`config.mk`:
```
export PLATFORM = ihp-sg13g2
export DESIGN_NAME = irq_ctrl_flat
export DESIGN_NICKNAME = d
export VERILOG_FILES = /design/src/rtl/irq_ctrl_if.sv /design/src/rtl/irq_ctrl.sv /design/src/flat_wrapper.sv
export SDC_FILE = /design/constraint.sdc
export NUM_CORES = 1
export LEC_CHECK = 0
export CAP_MARGIN = 25
export CORE_AREA = 20 20 127 120
export DETAILED_ROUTE_END_ITERATION = 12
export DIE_AREA = 0 0 147 140
export DONT_BUFFER_PORTS = 1
export PLACE_DENSITY = 0.51
export REMOVE_ABC_BUFFERS = 1
export SYNTH_ARGS = -nofsm -noshare
export SYNTH_HDL_FRONTEND = slang
export SYNTH_SLANG_ARGS = --single-unit
```
`constraint.sdc`:
```
create_clock -name CLK_I -period 0.9 [get_ports CLK_I]
set_input_delay 0.09 -clock CLK_I [delete_from_list [all_inputs] [get_ports CLK_I]]
set_output_delay 0.09 -clock CLK_I [all_outputs]
set_load 0.01 [all_outputs]
```
`src/rtl/irq_ctrl_if.sv`:
```
// ============================================================================
//  irq_ctrl_if : register bus between the bridge and the interrupt controller
//  Rev 1.0
// ============================================================================
`default_nettype none

interface irq_ctrl_if;
  logic [1:0]  ADD_I;
  logic        WE_I;
  logic [31:0] DAT_I;
  logic [31:0] DAT_O;

  modport slave  (input  ADD_I, WE_I, DAT_I, output DAT_O);
  modport master (output ADD_I, WE_I, DAT_I, input  DAT_O);
endinterface

`default_nettype wire

```
`src/rtl/irq_ctrl.sv`:
```
// ============================================================================
//  irq_ctrl : masks, latches and prioritises device IRQs onto one CPU line
//  Rev 1.0
// ============================================================================
`default_nettype none

module irq_ctrl #(
  parameter int N_SRC = 6,
  parameter int ID_W  = 3
) (
  input  logic              CLK_I,
  input  logic              RST_I,
  irq_ctrl_if.slave         bus,
  input  logic [N_SRC-1:0]  irq_in,
  output logic              IRQ
);

  typedef enum logic [1:0] {
    IDLE   = 2'd0,
    ASSERT = 2'd1,
    GAP    = 2'd2,
    SPARE  = 2'd3
  } state_t;

  state_t             state_q, state_d;
  logic [N_SRC-1:0]   mask_q, mask_d;
  logic [N_SRC-1:0]   mode_q, mode_d;
  logic [N_SRC-1:0]   latch_q, latch_d;
  logic [N_SRC-1:0]   irq_q;
  logic [ID_W-1:0]    cur_id_q, cur_id_d;
  logic               irq_out_q, irq_out_d;

  logic               wr_mask, wr_mode, wr_pend, wr_eoi;
  logic [N_SRC-1:0]   rise, pend, active, cur_onehot, pend_clr, eoi_clr;
  logic [ID_W-1:0]    sel;
  logic               active_cur;
  logic [31:0]        rd_stat;
  logic               unused_dat;

  assign unused_dat = ^bus.DAT_I;

  always_comb begin
    wr_mask = bus.WE_I && (bus.ADD_I == 2'd0);
    wr_mode = bus.WE_I && (bus.ADD_I == 2'd1);
    wr_pend = bus.WE_I && (bus.ADD_I == 2'd2);
    wr_eoi  = bus.WE_I && (bus.ADD_I == 2'd3);
  end

  always_comb begin
    rise   = irq_in & ~irq_q;
    pend   = (mode_q & latch_q) | (~mode_q & irq_q);
    active = pend & mask_q;
    // Scan downwards so the lowest set index is the one left in sel.
    sel = '0;
    for (int i = N_SRC - 1; i >= 0; i--) begin
      if (active[i]) sel = ID_W'(i);
    end
    for (int i = 0; i < N_SRC; i++) begin
      cur_onehot[i] = (cur_id_q == ID_W'(i));
    end
    active_cur = |(active & cur_onehot);
  end

  always_comb begin
    state_d   = state_q;
    irq_out_d = irq_out_q;
    cur_id_d  = cur_id_q;
    eoi_clr   = '0;
    unique case (state_q)
      // GAP already provides the one low cycle, so it arbitrates like IDLE
      // when leaving; a level source still high re-asserts right after it.
      IDLE, GAP: begin
        if (|active) begin
          state_d   = ASSERT;
          irq_out_d = 1'b1;
          cur_id_d  = sel;
        end else begin
          state_d   = IDLE;
          irq_out_d = 1'b0;
        end
      end
      ASSERT: begin
        if (wr_eoi) begin
          eoi_clr   = cur_onehot;
          irq_out_d = 1'b0;
          state_d   = GAP;
        end else if (!active_cur) begin
          irq_out_d = 1'b0;
          state_d   = IDLE;
        end
      end
      default: begin
        state_d   = IDLE;
        irq_out_d = 1'b0;
      end
    endcase
  end

  always_comb begin
    mask_d   = wr_mask ? bus.DAT_I[N_SRC-1:0] : mask_q;
    mode_d   = wr_mode ? bus.DAT_I[N_SRC-1:0] : mode_q;
    pend_clr = wr_pend ? bus.DAT_I[N_SRC-1:0] : '0;
    // A new edge in the same cycle as a clear must not be lost.
    latch_d  = (latch_q & ~(pend_clr | eoi_clr)) | (rise & mode_q);
  end

  always_ff @(posedge CLK_I) begin
    if (RST_I) begin
      state_q   <= IDLE;
      mask_q    <= '0;
      mode_q    <= '0;
      latch_q   <= '0;
      irq_q     <= '0;
      cur_id_q  <= '0;
      irq_out_q <= 1'b0;
    end else begin
      state_q   <= state_d;
      mask_q    <= mask_d;
      mode_q    <= mode_d;
      latch_q   <= latch_d;
      irq_q     <= irq_in;
      cur_id_q  <= cur_id_d;
      irq_out_q <= irq_out_d;
    end
  end

  always_comb begin
    rd_stat            = '0;
    rd_stat[31]        = irq_out_q;
    rd_stat[30:29]     = state_q;
    rd_stat[ID_W-1:0]  = cur_id_q;
    unique case (bus.ADD_I)
      2'd0:    bus.DAT_O = 32'(mask_q);
      2'd1:    bus.DAT_O = 32'(mode_q);
      2'd2:    bus.DAT_O = 32'(pend);
      default: bus.DAT_O = rd_stat;
    endcase
  end

  assign IRQ = irq_out_q;

endmodule

`default_nettype wire

```
`src/flat_wrapper.sv`:
```
// flat-port wrapper written by rule: the top's interface ports become plain ports
module irq_ctrl_flat 
#(
  parameter int N_SRC = 6,
  parameter int ID_W  = 3
)
  (CLK_I, RST_I, irq_in, IRQ, bus_ADD_I, bus_WE_I, bus_DAT_I, bus_DAT_O);
  irq_ctrl_if bus_i ();
  input  logic CLK_I;
  input  logic RST_I;
  input  logic [N_SRC-1:0] irq_in;
  output logic IRQ;
  input wire logic [$bits(bus_i.ADD_I)-1:0] bus_ADD_I;
  input wire logic [$bits(bus_i.WE_I)-1:0] bus_WE_I;
  input wire logic [$bits(bus_i.DAT_I)-1:0] bus_DAT_I;
  output wire logic [$bits(bus_i.DAT_O)-1:0] bus_DAT_O;
  assign bus_i.ADD_I = bus_ADD_I;
  assign bus_i.WE_I = bus_WE_I;
  assign bus_i.DAT_I = bus_DAT_I;
  assign bus_DAT_O = bus_i.DAT_O;
  irq_ctrl #(.N_SRC(N_SRC), .ID_W(ID_W)) u_core (.CLK_I(CLK_I), .RST_I(RST_I), .bus(bus_i), .irq_in(irq_in), .IRQ(IRQ));
endmodule
```
==> summary.md, run 1 <==
| Metric | Value |
|---|---|
| Status | complete, but fails checks |
| Failing checks | negative setup slack |
| Final Skew | 0.00341 ns |
| Clock tree buffer depth | 2 |
| Worst hold slack | 0.0226 ns |
| Drt total wl | 7760 um |
| CTS Buf Count | 9 |
| DR WL/cell | 24.8 um |
| Clock transition at path regs | 0.04 ns |
| Die ar. | 20600 um^2 |
| Htree depth | 3 |
| Max Cap Viol | 0 |
| Register-to-Register Path Depth | 7 |
| Combinational power share | 0.099 |
| Final Worst Setup Slack | -0.113 ns |
| Post-Syn Area | 3230 um^2 |
| Sequential element share of the synthesized area | 0.440 |
| Peak supply drop | 4080 uV |
| Fmax achieved | 0.987 GHz |
| Final Core Density | 0.415 |
| Remaining DRCs | 0 |
| Least-Margin Pin Slew | 0.210 ns |
| Area Growth Syn to Fin | 29.3% |
| Via-to-Cell Ratio | 5.21 |
| Final setup viols | 7 |
| CP max-delay cell | dfrbpq_1 |
| Delay of the slowest critical-path stage | 0.19 ns |
| Clock latency on the worst-skew pair | 0.22 ns |
| Share of layout cells above drive strength 1 | 0.118 |
| Die height | 140 um |
| Antenna diode count | 0 |
| Crit share post-route | 1.13 |
| Drt first-iter violations | 81 |
| Fill count | 667 |
| Hold path cells | 2 |
| CP Max Fanout | 3 |
| I/O Pins | 76 |
| Area of placed instances | 3620 um^2 |
| Yosys cell types | 27 |
| GRT Total Usage | 0.0521 |
| GP Congestion | 0.508 |
| Root buffer cell | buf_4 |
| Final ANT Viol Nets | 0 |
| Clock network fraction of total power | 0.252 |
| Port bufs | 0 |
| Total gr overflow | 0 |
| Critical path class | reg -> reg |
| Crit-path most repeated cell | buf_1 |
| CTS tree | done |
| RSZ-0062 raised after global routing | yes |
| Routed vias | 1631 |
| Crit-path cells | mux2_1, buf_1, a22oi_1, a21oi_2, buf_2, buf_1, nor2_1 |
| Data arrival time of the worst path | 1.12 ns |
| Die span in x | 147 um |
| Std-Cell Rows | 25 |
| Post-route minimum period | 1.01 ns |
| Core Area | 10100 um^2 |
| Cell Pwr Density | 666 nW/um^2 |
| Max Slew Vio Count | 0 |
| Yosys reg bits | 29 |
| Internal power | 0.00229 W |
| Largest net degree at the start of global routing | 21 |
| Final net count | 355 |
| Min-delay worst type | in -> reg |
| Tapcells | 0 |
| Register area | 1420 um^2 |
| Max-fanout violation count | 0 |
| Multi-input logic area | 1520 um^2 |
| Switching share of power | 0.175 |
| Starting Density | 0.321 |
| Mapped Avg Cell Area | 15.1 um^2 |
| Gate Count Post-Synth | 214 |
| Worst path required time | 1.00 ns |
| YS warnings | 1 |
| Flop pwr share | 0.650 |
| Vias in the first global route | 1697 |
| Hold Fails Final Rpt | 0 |
| Initial antenna violation count | 0 |
| First-pass GRT wire length | 11400 um |
| Clock sink count | 29 |
| Setup crit end kind | flop |
| Psw | 0.000486 W |
| Fin area | 4170 um^2 |
| Pleak | 380 nW |
| Slew margin rel. | 0.916 |
| Drt pass-1 iters | 6 |
| Critical Path Source Type | flop |
| Dpl hpwl | 5540 um |
-- layout by cell type (no fill, tap or decap), types with 3 or more instances in the layout --
| cell type | synthesis | layout |
|---|---|---|
| a21oi_1 | 21 | 19 |
| nor3_2 | 0 | 4 |
| nand3b_1 | 6 | 6 |
| nand2_1 | 30 | 30 |
| dfrbpq_1 | 29 | 27 |
| mux2_1 | 6 | 5 |
| mux4_1 | 3 | 3 |
| a22oi_1 | 6 | 6 |
| nor2_2 | 0 | 4 |
| nor2b_1 | 10 | 10 |
| tiehi | 1 | 29 |
| o21ai_1 | 10 | 10 |
| a221oi_1 | 4 | 4 |
| buf_1 | 29 | 43 |
| buf_2 | 0 | 10 |
| dlygate4sd3_1 | 0 | 13 |
| buf_4 | 2 | 12 |
| nand3_1 | 4 | 4 |
| nand2b_1 | 13 | 13 |
| and2_1 | 8 | 8 |
| tielo | 1 | 23 |
| nand4_1 | 6 | 6 |
| inv_1 | 6 | 9 |
| nor2_1 | 7 | 3 |
-- path summary, 6_finish.rpt --
| kind | slack [ns] | end | start |
|---|---|---|---|
| max | -0.11 | u_core.cur_id_q[2]$_SDFFE_PP0P_ | u_core.mode_q[2]$_SDFFE_PP0P_ |
| min reg2reg | 0.32 | u_core.latch_q[2]$_SDFF_PP0_ | u_core.latch_q[2]$_SDFF_PP0_ |
| min | 0.02 | u_core.latch_q[4]$_SDFF_PP0_ | bus_DAT_I[4] |
| max reg2reg | -0.11 | u_core.cur_id_q[2]$_SDFFE_PP0P_ | u_core.mode_q[2]$_SDFFE_PP0P_ |
-- cell type report --
class | instances | area share
inverter | 6 | 0.00782
clock buffer | 9 | 0.0313
timing repair buffer | 70 | 0.161
sequential | 29 | 0.341
clock inverter | 3 | 0.00391
tie | 52 | 0.0904
multi-input combinational | 144 | 0.364
-- state kept, by name (all words and copies together), names as in the netlist --
register and cells:
u_core.irq_q 6, u_core.mode_q 6, u_core.mask_q 6, u_core.state_q 2, u_core.latch_q 6, u_core.cur_id_q 3
-- cell usage after synthesis --
| cell | instances | area, um^2 |
|---|---|---|
| nor4_1 | 1 | 10.9 |
| and2_2 | 1 | 10.9 |
| a21o_1 | 1 | 12.7 |
| dfrbpq_1 | 29 | 1420 |
| inv_1 | 6 | 32.7 |
| mux2_1 | 6 | 109 |
| nand3_1 | 4 | 36.3 |
| buf_8 | 1 | 23.6 |
| buf_4 | 2 | 29.0 |
| nand2b_1 | 13 | 118 |
| nor2b_1 | 10 | 90.7 |
| nand2_1 | 30 | 218 |
| a22oi_1 | 6 | 65.1 |
| and2_1 | 8 | 72.6 |
| nor3_1 | 5 | 45.4 |
| buf_16 | 1 | 45.4 |
| nand3b_1 | 6 | 76.2 |
| tiehi | 1 | 7.26 |
| nor2_1 | 7 | 50.8 |
| a21oi_1 | 21 | 191 |
| a221oi_1 | 4 | 58.1 |
| mux4_1 | 3 | 114 |
| tielo | 1 | 7.26 |
| o21ai_1 | 10 | 90.7 |
| nand4_1 | 6 | 65.3 |
| buf_1 | 29 | 210 |
| or2_1 | 2 | 18.1 |
-- power groups by stage --
stage | logic (W) | registers, W | clock network, W
5_1_grt | 0.000304 | 0.00181 | 0.000786
3_5_place_dp | 0.000198 | 0.00182 | 0
2_1_floorplan | 0.000135 | 0.00183 | 0
3_3_place_gp | 0.000197 | 0.00182 | 0
6_report | 0.000275 | 0.00181 | 0.000700
4_1_cts | 0.000258 | 0.00180 | 0.000718
-- metrics by stage --
stage	cells	TNS [ns]	total power, W	worst slack (ns)
finish	313	-0.604	0.00278	-0.113
global route	313	-1.10	0.00290	-0.173
CTS	307	-0.712	0.00278	-0.118
detailed placement	274	-0.116	0.00202	-0.0632
global placement	274	-0.138	0.00202	-0.0704
floorplan	231	-0.0188	0.00196	-0.0123
-- what timing repair did --
action | CTS | global route
setup buffers | 7 | 5
hold endpoints to repair | 20 | 0
hold buffers | 14 | 0
resized for setup | 8 | 16
setup endpoints to repair | 9 | 16
pin swaps | 9 | 8
-- cells by family (layout without fill, tap and decap cells) --
kind of cell / after synthesis / after routing / synth area share
compound gates: 42 / 42 / 0.129
simple gates: 93 / 93 / 0.252
flops: 29 / 29 / 0.440
mux: 9 / 9 / 0.0691
other cells: 2 / 52 / 0.00449
buf+inv: 39 / 88 / 0.106
-- routing by layer --
metal   part of all wire  routed length [um]  up-vias  track usage
Metal1                 -                   -      882            -
Metal2              0.55                4270      730        0.133
Metal3              0.44                3420       17       0.0818
Metal4            0.0081                  63        2            0
Metal5           0.00013                   1        -            0
-- worst max-delay path, delay by kind of cell (launching register included) --
family	cells	cell delay [ns]
compound gates	2	0.22
mux	1	0.19
flops	1	0.19
buf+inv	3	0.25
simple gates	1	0.04
Note: power is estimated with default switching activity, not from simulation.
==> run 2, diff against run 1 <==
--- a/config.mk
+++ b/config.mk
@@ -7,6 +7,7 @@
 export LEC_CHECK = 0
 export CAP_MARGIN = 25
 export CORE_AREA = 20 20 127 120
+export CTS_BUF_LIST = sg13g2_buf_8 sg13g2_buf_16
 export DETAILED_ROUTE_END_ITERATION = 12
 export DIE_AREA = 0 0 147 140
 export DONT_BUFFER_PORTS = 1
==> run 2 against run 1 <==
The flow finishes with violations (negative hold slack, negative setup slack). Critical path depth unchanged. Utilization down 1.2 points. Worst setup slack better by 0.023 ns. Clock skew shrank 0.0017 ns. Register-to-register slack better by 0.02 ns. Sequential share of layout area increased by 1.0 points. Flip-flop and latch count stayed put. Power rose by 14%. Wire length is 6.1% lower.
==> summary.md, run 2 (synthesis gave the netlist of run 1 again) <==
| Metric | Value |
|---|---|
| CP Max Fanout | 3 (unchanged) |
| First-pass GRT wire length | 11000 um (-3.7%) |
| Clock tree buffer depth | 2 (unchanged) |
| Setup crit end kind | flop |
| RSZ-0062 raised after global routing | yes |
| Commonest cells after routing, fill and taps aside | buf_1 (40), tiehi (29), nand2_1 (28) |
| Clock network fraction of total power | 0.354 (+0.102) |
| Worst path required time | 0.95 ns (-0.05 ns) |
| Drt first-iter violations | 64 (-21%) |
| Critical Path Source Type | flop |
| Reg-to-reg startpoint | u_core.mode_q[0]$_SDFFE_PP0P_ |
| Reg-to-reg slack, setup | -0.09 ns (+0.02 ns) |
| Clock transition at path regs | 0.02 ns (-0.02 ns) |
| Max Cap Viol | 0 (unchanged) |
| Critical path class | reg -> reg |
| Clock latency on the worst-skew pair | 0.17 ns (-0.05 ns) |
| CTS Buf Count | 9 (unchanged) |
| Min-delay worst type | in -> reg |
| Pleak | 388 nW (+2.1%) |
| Combinational power share | 0.073 (-0.026) |
| Routed vias | 1596 (-2.1%) |
| Least-Margin Pin Slew | 0.196 ns (-0.0132 ns) |
| Starting Density | 0.321 (unchanged) |
| Die height | 140 um (unchanged) |
| Hold Fails Final Rpt | 16 (+16) |
| CTS tree | done |
| Initial antenna violation count | 0 (unchanged) |
| CP max-delay cell | mux2_1 |
| Number of buffer and inverter stages on the critical path | 4 (+1) |
| Status | complete, but fails checks |
| Crit share post-route | 1.10 (-0.0259) |
| Std-Cell Rows | 25 (unchanged) |
| Tapcells | 0 (unchanged) |
| Via-to-Cell Ratio | 5.34 (+2.4%) |
| Total gr overflow | 0 (unchanged) |
| Share of layout cells above drive strength 1 | 0.120 (+0.00219) |
| Setup TNS | -0.186 ns (+0.418 ns) |
| Max Slew Vio Count | 0 (unchanged) |
| Worst hold slack | -0.0254 ns (-0.0480 ns) |
| Largest net degree at the start of global routing | 24 (+14%) |
| Crit-path cells | mux2_1, buf_2, buf_1, buf_1, buf_1, a21oi_1, a21o_1 |
| Failing checks | negative hold slack, negative setup slack |
| Port bufs | 0 (unchanged) |
| Vias in the first global route | 1622 (-4.4%) |
| GRT Total Usage | 0.0501 (-0.00200) |
| Crit path max-delay family | buffers and inverters |
| Dpl hpwl | 5540 um (unchanged) |
| Final net count | 341 (-3.9%) |
| Core Area | 10100 um^2 (unchanged) |
| Hold path start | RST_I |
| Worst setup path start | u_core.mode_q[0]$_SDFFE_PP0P_ |
| Remaining DRCs | 0 (unchanged) |
| Die span in x | 147 um (unchanged) |
| Final setup viols | 3 (-4) |
| Slew margin rel. | 0.922 (+0.00525) |
| Internal power | 0.00264 W (+15%) |
| Hold-fix buffers at CTS | 4 (-10) |
| Crit-path most repeated cell | buf_1 |
| Clock sink count | 29 (unchanged) |
| Switching share of power | 0.165 (-0.0100) |
| Htree depth | 3 (unchanged) |
| Delay of the slowest critical-path stage | 0.19 ns (about the same) |
| Commonest non-fill, non-tap cell in the layout | buf_1 |
| GP Congestion | 0.508 (unchanged) |
| DR WL/cell | 24.4 um (-1.7%) |
| Root buffer cell | buf_8 |
| Data arrival time of the worst path | 1.04 ns (-0.08 ns) |
| I/O Pins | 76 (unchanged) |
| Fill count | 662 (-0.75%) |
| Peak supply drop | 5610 uV (+37%) |
| Cell Pwr Density | 780 nW/um^2 (+17%) |
| Post-route minimum period | 0.990 ns (-0.0233 ns) |
| Final Skew | 0.00167 ns (-0.00174 ns) |
| Final ANT Viol Nets | 0 (unchanged) |
| Flop pwr share | 0.573 (-0.077) |
| Antenna diode count | 0 (unchanged) |
| Die ar. | 20600 um^2 (unchanged) |
| Area Growth Syn to Fin | 25.5% |
| Fmax achieved | 1.01 GHz (+2.4%) |
| Final Core Density | 0.403 (-0.0121) |
| Drt total wl | 7290 um (-6.1%) |
| Max-fanout violation count | 0 (unchanged) |
| Final Worst Setup Slack | -0.0900 ns (+0.0233 ns) |
| Psw | 0.000521 W (+7.2%) |
| Drt pass-1 iters | 4 (-2) |
==> run 2: power groups by stage <==
stage | combinational (W) | clock, W | sequential [W]
2_1_floorplan | 0.000135 | 0 | 0.00183
3_3_place_gp | 0.000197 | 0 | 0.00182
3_5_place_dp | 0.000198 | 0 | 0.00182
4_1_cts | 0.000215 | 0.00115 | 0.00181
5_1_grt | 0.000256 | 0.00120 | 0.00181
6_report | 0.000230 | 0.00112 | 0.00181
==> run 2: layer usage <==
metal   global-route usage  wire, um
Metal2               0.128      3860
Metal4                   0       157
Metal3              0.0787      3250
Metal5                   0        14
==> run 2: metrics by stage <==
step	cells	setup WS, ns	cell area (um^2)	hold slack [ns]	total power, W
3_5_place_dp	274	-0.0632	3620	0.157	0.00202
5_1_grt	299	-0.109	4050	-0.0269	0.00327
3_3_place_gp	274	-0.0704	3620	0.155	0.00202
2_1_floorplan	231	-0.0123	3280	0.143	0.00196
6_report	299	-0.0900	4050	-0.0254	0.00316
4_1_cts	295	-0.0618	3970	-0.0252	0.00317
==> run 2: path summary, 6_finish.rpt <==
kind	end	cells after the start
worst min register to register	u_core.latch_q[2]$_SDFF_PP0_	2
worst min-delay path	u_core.mask_q[0]$_SDFFE_PP0P_	1
worst max-delay path	u_core.cur_id_q[0]$_SDFFE_PP0P_	7
worst max register to register	u_core.cur_id_q[0]$_SDFFE_PP0P_	7
==> run 2: repair_timing <==
action | CTS | global route
setup buffers | 5 | 5
pin swaps | 5 | 12
endpoints found under the hold margin | 18 | 14
endpoints found under the setup margin | 6 | 15
resized for setup | 3 | 18
==> run 2: final cells by class <==
class                           instances  area, um^2  area share
Clock buffer                            9         212      0.0524
Clock inverter                          3        16.3     0.00403
Inverter                                6        32.7     0.00806
Multi-Input combinational cell        144        1520       0.374
Sequential cell                        29        1420       0.351
Tie cell                               52         377      0.0931
Timing Repair Buffer                   56         475       0.117
==> run 2: worst reg2reg max path, delay by kind of cell, from the launching register on <==
family,cells,stage delay [ns]
multiplexers,1,0.19
flip-flops,1,0.18
buffers and inverters,4,0.29
AO/OA/AOI/OAI,2,0.21
==> run 3, diff against run 2 <==
--- a/config.mk
+++ b/config.mk
@@ -11,6 +11,7 @@
 export DETAILED_ROUTE_END_ITERATION = 12
 export DIE_AREA = 0 0 147 140
 export DONT_BUFFER_PORTS = 1
+export MAX_ROUTING_LAYER = Metal4
 export PLACE_DENSITY = 0.51
 export REMOVE_ABC_BUFFERS = 1
 export SYNTH_ARGS = -nofsm -noshare
==> run 3 against run 2 <==
The run still ends with negative hold slack, negative setup slack unresolved. Clock skew hardly changed. Critical path depth stayed put. Design area did not move. Critical endpoint unchanged. Power up 0.19%. Combinational power is essentially flat. Largest cell class unchanged. Worst setup slack better by 0.0047 ns. Register-to-register slack is essentially flat. First-iteration DRC count is 17% lower. Hold slack improved by 0.00074 ns. Count of clock-buffer cells in the layout is the same. Utilization did not move.
==> summary.md, run 3 (synthesis gave the netlist of run 1 again) <==
| Metric | Value |
|---|---|
| Commonest cells after routing, fill and taps aside | buf_1 (40), tiehi (29), nand2_1 (28) |
| Core Area | 10100 um^2 (unchanged) |
| Cell Pwr Density | 782 nW/um^2 (+0.19%) |
| Layout Cells excl Fill | 299 (unchanged) |
| Max Cap Viol | 0 (unchanged) |
| Internal power | 0.00264 W (about the same) |
| Setup TNS | -0.210 ns (-0.0242 ns) |
| Switching share of power | 0.166 (+0.00156) |
| Vias in the first global route | 1640 (+1.1%) |
| Clock sink count | 29 (unchanged) |
| Max Slew Vio Count | 0 (unchanged) |
| DR WL/cell | 24.4 um (about the same) |
| Combinational power share | 0.073 (about the same) |
| Tapcells | 0 (unchanged) |
| Max-fanout violation count | 0 (unchanged) |
| Fmax achieved | 1.01 GHz (+0.48%) |
| Flop pwr share | 0.572 (about the same) |
| CTS tree | done |
| Starting Density | 0.321 (unchanged) |
| Number of buffer and inverter stages on the critical path | 4 (unchanged) |
| Status | complete, but fails checks |
| Final Worst Setup Slack | -0.0853 ns (+0.00471 ns) |
| Crit-path cells | mux2_1, buf_2, buf_1, buf_1, buf_1, a21oi_1, a21o_1 |
| Clock transition at path regs | 0.02 ns (about the same) |
| I/O Pins | 76 (unchanged) |
| Drt first-iter violations | 53 (-17%) |
| Setup crit end kind | flop |
| Drt total wl | 7290 um (about the same) |
| Largest net degree at the start of global routing | 24 (unchanged) |
| Port bufs | 0 (unchanged) |
| Initial antenna violation count | 0 (unchanged) |
| Delay of the slowest critical-path stage | 0.19 ns (about the same) |
| Hold Fails Final Rpt | 16 (unchanged) |
| CTS Buf Count | 9 (unchanged) |
| Commonest non-fill, non-tap cell in the layout | buf_1 |
| Die span in x | 147 um (unchanged) |
| Min-delay worst type | in -> reg |
| Fin area | 4050 um^2 (unchanged) |
| Critical path class | reg -> reg |
| Drt pass-1 iters | 4 (unchanged) |
| GP Congestion | 0.628 (+24%) |
| Pleak | 388 nW (unchanged) |
| Std-Cell Rows | 25 (unchanged) |
| Remaining DRCs | 0 (unchanged) |
| Final ANT Viol Nets | 0 (unchanged) |
| Final Core Density | 0.403 (unchanged) |
| Root buffer cell | buf_8 |
| Failing checks | negative hold slack, negative setup slack |
| Clock network fraction of total power | 0.355 (about the same) |
| Critical Path Source Type | flop |
| Area of placed instances | 3620 um^2 (unchanged) |
| Share of layout cells above drive strength 1 | 0.120 (unchanged) |
| First-pass GRT wire length | 11000 um (-0.13%) |
| Antenna diode count | 0 (unchanged) |
| RSZ-0062 raised after global routing | yes |
| Data arrival time of the worst path | 1.04 ns (about the same) |
| Final Skew | 0.00203 ns (+0.000360 ns) |
| Overall power | 0.00317 W (+0.19%) |
| Via-to-Cell Ratio | 5.35 (+0.31%) |
| Total gr overflow | 0 (unchanged) |
| Clock tree buffer depth | 2 (unchanged) |
| Psw | 0.000527 W (+1.1%) |
| Post-route minimum period | 0.985 ns (-0.00471 ns) |
| Crit share post-route | 1.09 (-0.00523) |
| Routed vias | 1601 (+0.31%) |
| Least-Margin Pin Slew | 0.202 ns (+0.00587 ns) |
| Worst path required time | 0.95 ns (about the same) |
| Area Growth Syn to Fin | 25.5% (unchanged) |
| Placed cells | 274 (unchanged) |
| Die height | 140 um (unchanged) |
| Htree depth | 3 (unchanged) |
| Crit-path most repeated cell | buf_1 |
| Dpl hpwl | 5540 um (unchanged) |
| Clock latency on the worst-skew pair | 0.17 ns (about the same) |
| CP Max Fanout | 3 (unchanged) |
| Crit path max-delay family | buffers and inverters |
| GRT Total Usage | 0.0694 (+0.0193) |
| Hold-fix buffers at CTS | 4 (unchanged) |
| CP max-delay cell | mux2_1 |
| Peak supply drop | 5610 uV (+0.10%) |
| Worst hold slack | -0.0247 ns (+0.000742 ns) |
| Slew margin rel. | 0.919 (-0.00234) |
| Final setup viols | 4 (+1) |
| Final net count | 341 (unchanged) |
| Die ar. | 20600 um^2 (unchanged) |
run 3: cell counts in the layout (fill, tap and decap cells not counted):
Identical to the previous run, type by type.
run 3: final cells by class:
class / count / area [um^2]
Multi-Input combinational cell: 144 / 1520
Tie cell: 52 / 377
Fill cell: 662 / 6020
Clock inverter: 3 / 16.3
Sequential cell: 29 / 1420
Clock buffer: 9 / 212
Inverter: 6 / 32.7
Timing Repair Buffer: 56 / 475
run 3: power groups by stage:
stage	registers, W	logic [W]	clock network, W
floorplan	0.00183	0.000135	0
global placement	0.00182	0.000197	0
detailed placement	0.00182	0.000198	0
CTS	0.00181	0.000215	0.00115
global route	0.00181	0.000256	0.00120
finish	0.00181	0.000231	0.00112
run 3: per-layer routing:
layer   share of wire  routed length (um)  global-route usage
Metal2           0.54                3950               0.126
Metal5              0                   0                   -
Metal4         0.0078                  57                   0
Metal3           0.45                3290              0.0792
run 3: timing repair:
item / CTS / global route
resized for setup: 3 / 18
hold endpoints to repair: 18 / 14
pin swaps: 5 / 12
setup buffers: 5 / 5
setup endpoints to repair: 6 / 15
run 3: worst paths after layout:
path                                               startpoint                               to  slack [ns]  cells after the start
worst min-delay path                                    RST_I    u_core.mode_q[3]$_SDFFE_PP0P_       -0.02                      1
worst max-delay path            u_core.mode_q[0]$_SDFFE_PP0P_  u_core.cur_id_q[0]$_SDFFE_PP0P_       -0.09                      7
worst min register to register   u_core.latch_q[2]$_SDFF_PP0_     u_core.latch_q[2]$_SDFF_PP0_        0.32                      2
worst max register to register  u_core.mode_q[0]$_SDFFE_PP0P_  u_core.cur_id_q[0]$_SDFFE_PP0P_       -0.09                      7
run 3: through the flow:
| stage | setup WS [ns] | hold slack [ns] |
|---|---|---|
| global placement | -0.0704 | 0.155 |
| floorplan | -0.0123 | 0.143 |
| detailed placement | -0.0632 | 0.157 |
| global route | -0.110 | -0.0255 |
| finish | -0.0853 | -0.0247 |
| CTS | -0.0618 | -0.0252 |
